<file path="src/rtl/dmem_arbiter_pkg.sv">
// Shared types and constants for the data-memory arbiter.
// Owner codes tag which requester holds the SRAM port this cycle.
package dmem_arbiter_pkg;

  localparam int ADDR_W_DEF = 10;
  localparam int DATA_W_DEF = 32;

  localparam logic [1:0] OWN_NONE = 2'd0;
  localparam logic [1:0] OWN_CPU  = 2'd1;
  localparam logic [1:0] OWN_EXT  = 2'd2;

endpackage

</file>
<file path="src/rtl/dmem_arbiter_starve_cnt.sv">
// Saturating starvation counter for the external requester.
// at_limit rises once the external side has lost STARVE_LIMIT cycles.
module arb_starve_cnt #(
  parameter int CNT_W        = 3,
  parameter int STARVE_LIMIT = 4
) (
  input  logic clk,
  input  logic arst_n,
  input  logic clr,
  input  logic inc,
  output logic at_limit
);

  localparam logic [CNT_W-1:0] LIMIT = CNT_W'(STARVE_LIMIT);

  logic [CNT_W-1:0] cnt;

  // A zero limit means ext always wins, so skip the comparator.
  generate
    if (STARVE_LIMIT == 0) begin : g_zero
      assign at_limit = 1'b1;
    end else begin : g_cmp
      assign at_limit = (cnt >= LIMIT);
    end
  endgenerate

  always_ff @(posedge clk or negedge arst_n) begin
    if (!arst_n) begin
      cnt <= '0;
    end else if (clr) begin
      cnt <= '0;
    end else if (inc && !at_limit) begin
      cnt <= cnt + 1'b1;
    end
  end

endmodule

</file>
<file path="src/rtl/dmem_arbiter.sv">
// Single-port data SRAM arbiter between CPU MEM stage and debug/DMA port.
// CPU has priority; a starvation counter forces an occasional ext grant.
module dmem_arbiter
  import dmem_arbiter_pkg::*;
#(
  parameter int ADDR_W       = ADDR_W_DEF,
  parameter int DATA_W       = DATA_W_DEF,
  parameter int STARVE_LIMIT = 4,
  parameter int CNT_W        = 3
) (
  input  logic              clk,
  input  logic              arst_n,
  input  logic              enable,
  input  logic              cpu_req,
  input  logic              cpu_we,
  input  logic [ADDR_W-1:0] cpu_addr,
  input  logic [DATA_W-1:0] cpu_wdata,
  output logic              cpu_stall,
  output logic              cpu_rvalid,
  output logic [DATA_W-1:0] cpu_rdata,
  input  logic              ext_req,
  input  logic              ext_we,
  input  logic [ADDR_W-1:0] ext_addr,
  input  logic [DATA_W-1:0] ext_wdata,
  output logic              ext_gnt,
  output logic              ext_rvalid,
  output logic [DATA_W-1:0] ext_rdata,
  output logic [ADDR_W-1:0] mem_addr,
  output logic              mem_wen,
  output logic              mem_ren,
  output logic [DATA_W-1:0] mem_wdata,
  input  logic [DATA_W-1:0] mem_rdata
);

  logic       starved;
  logic       force_ext;
  logic       grant_cpu;
  logic       grant_ext;
  logic       rd_cpu;
  logic       rd_ext;
  logic [1:0] owner;

  assign force_ext = ext_req & starved;
  assign grant_cpu = cpu_req & enable & ~force_ext;
  assign grant_ext = ext_req & ~grant_cpu;
  assign ext_gnt   = grant_ext;
  assign cpu_stall = cpu_req & enable & ~grant_cpu;

  arb_starve_cnt #(
    .CNT_W        (CNT_W),
    .STARVE_LIMIT (STARVE_LIMIT)
  ) u_starve (
    .clk      (clk),
    .arst_n   (arst_n),
    .clr      (~ext_req | grant_ext),
    .inc      (ext_req & ~grant_ext),
    .at_limit (starved)
  );

  always_comb begin
    owner = OWN_NONE;
    unique case (1'b1)
      grant_cpu: owner = OWN_CPU;
      grant_ext: owner = OWN_EXT;
      default:   owner = OWN_NONE;
    endcase
  end

  // Idle port drives zeros so the SRAM sees quiet inputs.
  always_comb begin
    mem_addr  = '0;
    mem_wdata = '0;
    mem_wen   = 1'b0;
    mem_ren   = 1'b0;
    unique case (owner)
      OWN_CPU: begin
        mem_addr  = cpu_addr;
        mem_wdata = cpu_wdata;
        mem_wen   = cpu_we;
        mem_ren   = ~cpu_we;
      end
      OWN_EXT: begin
        mem_addr  = ext_addr;
        mem_wdata = ext_wdata;
        mem_wen   = ext_we;
        mem_ren   = ~ext_we;
      end
      default: begin
        mem_addr  = '0;
        mem_wdata = '0;
        mem_wen   = 1'b0;
        mem_ren   = 1'b0;
      end
    endcase
  end

  always_ff @(posedge clk or negedge arst_n) begin
    if (!arst_n) begin
      rd_cpu <= 1'b0;
      rd_ext <= 1'b0;
    end else begin
      rd_cpu <= grant_cpu & ~cpu_we;
      rd_ext <= grant_ext & ~ext_we;
    end
  end

  assign cpu_rvalid = rd_cpu;
  assign ext_rvalid = rd_ext;
  assign cpu_rdata  = rd_cpu ? mem_rdata : '0;
  assign ext_rdata  = rd_ext ? mem_rdata : '0;

endmodule

</file>
<file path="config.mk">
export PLATFORM = ihp-sg13g2
export DESIGN_NAME = dmem_arbiter
export DESIGN_NICKNAME = d
export VERILOG_FILES = /design/src/rtl/dmem_arbiter_pkg.sv /design/src/rtl/dmem_arbiter_starve_cnt.sv /design/src/rtl/dmem_arbiter.sv
export SDC_FILE = /design/constraint.sdc
export NUM_CORES = 1
export LEC_CHECK = 0
export BUFFER_PORTS_ARGS = -buffer_cell sg13g2_buf_2
export CORE_UTILIZATION = 35
export CTS_CLUSTER_SIZE = 8
export DETAILED_ROUTE_END_ITERATION = 10
export GPL_ROUTABILITY_DRIVEN = 1
export PLACE_DENSITY_LB_ADDON = 0.25
export REMOVE_ABC_BUFFERS = 1
export SYNTH_ARGS = -nofsm -noshare
export SYNTH_HDL_FRONTEND = slang
export SYNTH_SLANG_ARGS = --single-unit
</file>
<file path="constraint.sdc">
create_clock -name clk -period 1.3 [get_ports clk]
set_input_delay 0.195 -clock clk [delete_from_list [all_inputs] [get_ports clk]]
set_output_delay 0.195 -clock clk [all_outputs]
set_load 0.01 [all_outputs]
</file>
==> results of run 1 <==
-- cell type report --
cell class	count	area [um^2]	area share, %
multi-input combinational	164	1490	33.8
inverter	45	245	5.56
timing repair buffer	267	2380	54.0
clock inverter	1	5.44	0.124
sequential	5	245	5.56
clock buffer	3	43.5	0.988
-- per-stage QoR --
stage	TNS, ns	instances	cell area [um^2]	hold WS (ns)	setup WS [ns]
2_1_floorplan	-24.91	214	1980	0.251	-0.545
3_3_place_gp	0	481	4350	0.271	0.186
3_5_place_dp	0	481	4350	0.272	0.164
4_1_cts	0	485	4400	0.167	0.0631
5_1_grt	0	485	4410	0.169	0.0142
6_report	0	485	4410	0.170	0.121
-- metal layers --
| layer | up-vias | wire length [um] |
|---|---|---|
| Metal5 | - | 0 |
| Metal4 | 0 | 61 |
| Metal3 | 20 | 6180 |
| Metal2 | 898 | 5110 |
| Metal1 | 1237 | - |
-- power breakdown --
part	internal [mW]	total, mW	switching (mW)
sequential	0.213	0.216	0.00321
clock	0.0861	0.124	0.0381
combinational	0.233	0.439	0.206
-- flip-flops by register name, indices dropped and copies added (netlist names) --
name / flops
u_starve.cnt: 3
ext_rvalid: 1
cpu_rvalid: 1
-- timing repair --
item | in CTS | in global routing
resized for setup | 0 | 2
setup endpoints to repair | 0 | 16
hold endpoints to repair | 0 | 0
-- cell families after synthesis --
logic type	Yosys count	share of synthesized area [%]
and+or+nand+nor	118	44.9
xor gates and xnor gates	1	0.610
AOI/OAI and AO/OA	45	17.2
buffers and inverters	68	27.1
DFF	5	10.3
-- path summary, 6_finish.rpt --
check	start	end	slack (ns)	cells after the start
worst max-delay path	u_starve.cnt[2]	mem_wdata[23]	0.12	6
worst min-delay path	ext_we	ext_rvalid	0.17	2
worst max register to register	u_starve.cnt[2]	cpu_rvalid	0.55	4
worst min register to register	u_starve.cnt[0]	u_starve.cnt[0]	0.28	1
max in group asynchronous	arst_n	u_starve.cnt[1]	1.03	1
min in group asynchronous	arst_n	ext_rvalid	0.25	1
-- worst max-delay path: stages (launching register included) --
cell,delay [ns]
dfrbpq_1,0.19
nand2_1,0.09
buf_2,0.14
buf_2,0.13
nand3_1,0.10
o21ai_1,0.06
buf_2,0.11
-- placed cells by master (no fill, tap or decap), types with 2 or more instances in the layout --
cell	synthesis	routed
nand3b_1	2	2
nand3_1	43	43
buf_1	8	27
buf_4	3	4
nand2_1	2	2
buf_2	5	239
dfrbpq_1	5	5
inv_1	45	46
and2_1	65	65
nor2_1	5	5
o21ai_1	45	45
==> metrics.cfg, run 1 <==
[status]
outcome = finished, final reports clean

[timing]
maxSlewHeadroom_pct = 93.1
maxSlewViolCount = 0
fin_skew_ns = 0.000789
rsz0062_at_grt = no
hold_viol = 0
period_share_pct = 90.7
period_minus_slack_ns = 1.18
setup_viol = 0
worst_pin_slew_ns = 0.172
drv_fanout = 0
fmax_mhz = 848

[global_route]
grtUsageTotal_pct = 10.7
antenna_found_initial = 0
grt_use_metal2_pct = 23.4
gr-usage-metal3_pct = 19.9
metal4_usage_pct = 0
grt_max_degree = 9
grt_pass1_wl_um = 16400
grt_overflow = 0
grt_pass1_vias = 2251
grt_busiest_layer = Metal2

[yosys]
yosysTopAreaCell = and2_1
synth_top_area_share_pct = 24.8
ys_warn_count = 1
synth_area_um2 = 2380
ys_seq_area_share_pct = 10.3
synth_common_cells = and2_1 (65), inv_1 (45), o21ai_1 (45)
synth.most_common_cell = and2_1
ys_types = 15
synth_cells = 237
ys_ff_latch = 5
synthFlopType = dfrbpq_1
synth.avg_cell_area_um2 = 10.0
yosys-top-cells-area = and2_1 (25%), o21ai_1 (17%), nand3_1 (16%)

[setup_path]
cp.arrival_ns = 0.98
crit_type = register to output port
cp-end-kind = output port
critPathMaxFanout = 8
critPathRequiredTime_ns = 1.11
startpoint_type = register

[layout]
nFillCells = 381
layout-drive-gt1-share_pct = 50.3
insertedDiodeCount = 0
syn_to_final_growth_pct = 85.3
finish.utilization_pct = 67.6
layout.nets = 609

[clock_tree]
cts_sinks = 5
clockBufferDepth = 2
cts-buffers-inserted = 3
ctsHoldBuffers = 0
cts_max_level = 1
clk_pin_slew_ns = 0.03
cts_setup_buffers = 0
tritoncts = done
insertion_delay_ns = 0.16
cts-root-buf = buf_4

[pwr]
ir_drop_mv = 1.46
p_leak_nw = 165
power_per_cell_area_nw_per_um2 = 177
power_uw = 780

[route]
drtPass1Iterations = 4
via_per_inst = 4.44
antenna_left = 0
drt_wl_total_um = 11400
drcViolationCount = 0
vias = 2155
drtIter0Drc = 96
avgRoutedWirePerCell_um = 23.4

[floorplanning]
rows = 21
fp.coreArea_um2 = 6520
die_w_um = 117
taps = 0
num_io_pins = 235
die_h_um = 117
initial_core_util_pct = 36.5
die_area_um2 = 13800

[place]
dp_hpwl_um = 10400
io_buffer_count = 234
gp_congestion = 0.627

[run]
drv_cap = 0

[min_path]
hp-class = input port to register

(Power assumes the default switching activity.)
==> run 2: changes to the inputs <==
- RECOVER_POWER: unset -> 50
==> metrics.cfg, run 2 (same netlist as run 1, synthesis figures left out) <==
[pwr]
power_per_cell_area_nw_per_um2 = 178  ; +0.79%
p_sw_share_pct = 32.0  ; +0.31 points
p_leak_nw = 162  ; -1.8%
power_switching_uw = 246  ; -0.43%
ir_drop_mv = 1.46  ; -0.10%
p_int_uw = 523  ; -1.9%
p_seq_share_pct = 28.1  ; +0.4 points
p_clk_share_pct = 16.2  ; +0.3 points
power.share.combinational_pct = 55.7  ; -0.6 points

[layout]
layout.nets = 609  ; unchanged
largest_reg_flops = 3  ; unchanged
nFillCells = 414  ; +8.7%
insertedDiodeCount = 0  ; unchanged
top_register = u_starve.cnt
mostFrequentLayoutCell = buf_2
layout-drive-gt1-share_pct = 39.4  ; -11 points
final_area_um2 = 4310  ; -2.2%
syn_to_final_growth_pct = 81.2
multiInputGateArea_um2 = 1490  ; unchanged
final_cell_mix = buf_2 (186), buf_1 (80), and2_1 (65)
register_area_um2 = 245  ; unchanged

[clock_tree]
cts_max_level = 1  ; unchanged
clockBufferDepth = 2  ; unchanged
cts-root-buf = buf_4
cts_resized = 0  ; unchanged
tritoncts = done
cts-buffers-inserted = 3  ; unchanged
cts_sinks = 5  ; unchanged
ctsHoldBuffers = 0  ; unchanged
cts_setup_buffers = 0  ; unchanged
insertion_delay_ns = 0.16  ; about the same
clk_pin_slew_ns = 0.03  ; about the same

[setup_path]
rr_endpoint = cpu_rvalid
crit_type = register to output port
startpoint_type = register
timing.rr.start = u_starve.cnt[2]
cp-end-kind = output port
critPathMaxFanout = 8  ; unchanged
r2r_slack_ns = 0.56  ; about the same
rr_worst_depth = 4  ; unchanged
cp.arrival_ns = 0.98  ; about the same
critPathRequiredTime_ns = 1.11  ; about the same

[timing]
period_minus_slack_ns = 1.18  ; -0.000465 ns
drv_fanout = 0  ; unchanged
fin_ws_ns = 0.121  ; +0.000465 ns
fmax_mhz = 849  ; about the same
setup_tns_ns = 0  ; unchanged
maxSlewHeadroom_pct = 93.1  ; about the same
setup_viol = 0  ; unchanged
period_share_pct = 90.7  ; about the same
worst_pin_slew_ns = 0.173  ; +0.000797 ns
rsz0062_at_grt = no
hold_viol = 0  ; unchanged
fin_skew_ns = 0.000788  ; -0.000000194 ns
maxSlewViolCount = 0  ; unchanged

[global_route]
grtUsageTotal_pct = 10.7  ; unchanged
grt_max_degree = 9  ; unchanged
grt_pass1_vias = 2251  ; unchanged
antenna_found_initial = 0  ; unchanged
grt_pass1_wl_um = 16400  ; unchanged
grt_overflow = 0  ; unchanged

[route]
drt_wl_total_um = 11300  ; -0.70%
route.metal4.wl_um = 60  ; -1.6%
wl_metal2_um = 5060  ; -0.94%
drtIter0Drc = 95  ; -1.0%
via_per_inst = 4.47  ; +0.51%
avgRoutedWirePerCell_um = 23.2  ; -0.70%
wl_metal3_um = 6150  ; -0.50%
vias = 2166  ; +0.51%
drcViolationCount = 0  ; unchanged
drtPass1Iterations = 4  ; unchanged
antenna_left = 0  ; unchanged

[min_path]
holdPathEnd = ext_rvalid
hp-class = input port to register
worst_hold_startpoint = ext_we
hold_depth = 2  ; unchanged

[floorplanning]
die_w_um = 117  ; unchanged
taps = 0  ; unchanged
num_io_pins = 235  ; unchanged
rows = 21  ; unchanged
initial_core_util_pct = 36.5  ; unchanged
fp.coreArea_um2 = 6520  ; unchanged
die_area_um2 = 13800  ; unchanged
die_h_um = 117  ; unchanged

[place]
placed_area_um2 = 4350  ; unchanged
io_buffer_count = 234  ; unchanged
dp_slack_ns = 0.164  ; unchanged
dp_hpwl_um = 10400  ; unchanged
gp_congestion = 0.627  ; unchanged

[run]
drv_cap = 0  ; unchanged

[status]
outcome = finished, final reports clean

run 2: changes by cell type in the layout (fill, tap and decap cells not counted):
cell and change:
buf_2 -53, buf_1 +53
run 2: power groups by stage:
stage	Clock, mW	Sequential [mW]	Combinational (mW)
2_1_floorplan	0	0.224	0.146
3_3_place_gp	0	0.218	0.433
3_5_place_dp	0	0.218	0.439
4_1_cts	0.127	0.216	0.440
5_1_grt	0.140	0.217	0.469
6_report	0.124	0.216	0.429
run 2: per-stage QoR:
step | std cells | power [mW] | utilization, % | hold WS [ns]
2_1_floorplan | 214 | 0.371 | - | 0.251
3_3_place_gp | 481 | 0.651 | 66.8 | 0.271
3_5_place_dp | 481 | 0.657 | 66.8 | 0.272
4_1_cts | 485 | 0.783 | 67.6 | 0.167
5_1_grt | 485 | 0.826 | 66.2 | 0.169
6_report | 485 | 0.769 | 66.2 | 0.170
run 2: how the worst max path moves through the flow:
stage | startpoint | to | slack, ns
after detailed placement | ext_req | mem_wdata[23] | 0.16
after CTS | u_starve.cnt[2] | mem_wdata[23] | 0.06
after global routing | u_starve.cnt[2] | mem_addr[9] | 0.01
after floorplan | enable | mem_addr[0] | -0.55
after global placement | enable | mem_wdata[23] | 0.19
final | u_starve.cnt[2] | mem_wdata[23] | 0.12
run 2: layer usage:
layer	GRT usage (%)	share of wire (%)
Metal4	0	0.53
Metal3	19.9	55
Metal2	23.4	45
Metal5	0	0
run 2: worst max-delay path: stages (launching register included):
cell,delay (ns)
dfrbpq_1,0.19
nand2_1,0.09
buf_2,0.14
buf_2,0.13
nand3_1,0.10
o21ai_1,0.06
buf_2,0.11
run 2: area by class of cell:
type | count | share of cell area, %
Timing Repair Buffer | 267 | 52.9
Multi-Input combinational cell | 164 | 34.6
Sequential cell | 5 | 5.68
Inverter | 45 | 5.68
Clock buffer | 3 | 1.01
Clock inverter | 1 | 0.126
==> run 3: changes to the inputs <==
- BUFFER_PORTS_ARGS: -buffer_cell sg13g2_buf_2 -> -buffer_cell sg13g2_buf_1
==> metrics.cfg, run 3 (same netlist as run 1, synthesis figures left out) <==
[place]
io_buffer_count = 234  ; unchanged
gp_congestion = 0.623  ; -0.57%
numPlacedInstances = 483  ; +0.42%
placed_area_um2 = 3930  ; -9.7%
dp_hpwl_um = 10100  ; -2.7%
dp_slack_ns = 0.0810  ; -0.0834 ns

[route]
drt_wl_total_um = 10900  ; -3.4%
vias = 2194  ; +1.3%
drcViolationCount = 0  ; unchanged
drtPass1Iterations = 4  ; unchanged
drtIter0Drc = 101  ; +6.3%
antenna_left = 0  ; unchanged
via_per_inst = 4.51  ; +0.88%
avgRoutedWirePerCell_um = 22.4  ; -3.8%

[setup_path]
path_cells = o21ai_1, buf_2, buf_1, o21ai_1, buf_1
critPathMaxFanout = 8  ; unchanged
cp-end-kind = output port
cp-startpoint = u_starve.cnt[2]
rr_endpoint = cpu_rvalid
crit_type = register to output port
cp-endpoint = mem_wdata[2]
cpPeakStageDelay_ns = 0.19  ; about the same
startpoint_type = register
cp.arrival_ns = 0.98  ; about the same
critPathRequiredTime_ns = 1.11  ; about the same
rr_worst_depth = 4  ; unchanged
r2r_slack_ns = 0.53  ; -0.03 ns
slowest_stage = dfrbpq_1
timing.rr.start = u_starve.cnt[2]

[timing]
rsz0062_at_grt = no
worst_pin_slew_ns = 0.181  ; +0.00805 ns
setup_viol = 0  ; unchanged
drv_fanout = 0  ; unchanged
fmax_mhz = 850  ; +0.12%
fin_skew_ns = 0.000897  ; +0.000109 ns
setup_tns_ns = 0  ; unchanged
period_minus_slack_ns = 1.18  ; -0.00143 ns
fin_ws_ns = 0.123  ; +0.00143 ns
maxSlewHeadroom_pct = 92.8  ; -0.32 points
hold_viol = 0  ; unchanged
maxSlewViolCount = 0  ; unchanged
period_share_pct = 90.5  ; -0.11 points

[floorplanning]
die_area_um2 = 13800  ; unchanged
fp.coreArea_um2 = 6520  ; unchanged
num_io_pins = 235  ; unchanged
initial_core_util_pct = 36.5  ; unchanged
taps = 0  ; unchanged
rows = 21  ; unchanged
die_w_um = 117  ; unchanged
die_h_um = 117  ; unchanged

[min_path]
hp-class = input port to register

[layout]
mostFrequentLayoutCell = buf_1
largest_reg_flops = 3  ; unchanged
final_cell_count_no_fill = 487  ; +0.41%
layout-drive-gt1-share_pct = 1.23  ; -38 points
insertedDiodeCount = 0  ; unchanged
syn_to_final_growth_pct = 67.5
final_cell_mix = buf_1 (267), and2_1 (65), inv_1 (46)
top_register = u_starve.cnt
layout.nets = 611  ; +0.33%
final_area_um2 = 3980  ; -7.6%
finish.utilization_pct = 61.2  ; -5.0 points

[status]
outcome = finished, final reports clean

[clock_tree]
cts_max_level = 1  ; unchanged
cts-root-buf = buf_4
clockBufferDepth = 2  ; unchanged
clk_pin_slew_ns = 0.03  ; about the same
cts_sinks = 5  ; unchanged
cts-buffers-inserted = 3  ; unchanged
insertion_delay_ns = 0.15  ; about the same
tritoncts = done

[global_route]
grt_overflow = 0  ; unchanged
antenna_found_initial = 0  ; unchanged
grt_max_degree = 9  ; unchanged
grt_pass1_vias = 2177  ; -3.3%
grt_pass1_wl_um = 16000  ; -2.5%
grtUsageTotal_pct = 10.4  ; -0.38 points

[pwr]
ir_drop_mv = 0.922  ; -37%
power_per_cell_area_nw_per_um2 = 178  ; -0.47%
p_leak_nw = 170  ; +5.3%

[run]
drv_cap = 0  ; unchanged

[run 3: changes by cell type in the layout (fill, tap and decap cells not counted)]
cell   change
buf_1    +187
buf_2    -184
buf_4      -1
[run 3: how the worst min path moves through the flow]
| stage | to | cells after the start | slack (ns) | from |
|---|---|---|---|---|
| 6_report | ext_rvalid | 2 | 0.20 | ext_we |
| 5_1_grt | ext_rvalid | 2 | 0.21 | ext_we |
| 4_1_cts | ext_rvalid | 2 | 0.20 | ext_we |
| 3_5_place_dp | u_starve.cnt[0] | 1 | 0.28 | u_starve.cnt[0] |
| 3_3_place_gp | u_starve.cnt[0] | 1 | 0.27 | u_starve.cnt[0] |
| 2_1_floorplan | ext_rvalid | 1 | 0.25 | ext_we |
[run 3: layer usage]
metal	wire length, um	up-vias	track usage [%]
Metal5	4	-	0
Metal4	113	2	0
Metal3	5960	39	18.9
Metal2	4810	914	23.0
Metal1	-	1239	-
[run 3: repair_timing]
item | CTS | global route
gates resized for setup | 0 | 1
setup buffers | 0 | 0
endpoints found under the setup margin | 0 | 1
hold buffers | 0 | 0
[run 3: area by class of cell]
type / count / area [um^2]
Clock buffer: 3 / 43.5
Clock inverter: 1 / 5.44
Fill cell: 412 / 2530
Inverter: 45 / 245
Multi-Input combinational cell: 164 / 1490
Sequential cell: 5 / 245
Timing Repair Buffer: 269 / 1960
[run 3: report_power, final]
group	total [mW]	switching, mW	internal (mW)
registers	0.216	0.00271	0.213
clock network	0.124	0.0377	0.0861
logic	0.368	0.203	0.164
[run 3: worst max-delay path: cells and delay by family (launching register included)]
| kind | cells | cell delay, ns |
|---|---|---|
| flops | 1 | 0.19 |
| buf+inv | 3 | 0.42 |
| compound gates | 2 | 0.21 |
[run 3: per-stage QoR]
stage / hold WS, ns / power [mW]
after floorplan: 0.251 / 0.371
after global placement: 0.270 / 0.577
after detailed placement: 0.279 / 0.585
after CTS: 0.196 / 0.711
after global routing: 0.206 / 0.765
final: 0.200 / 0.707
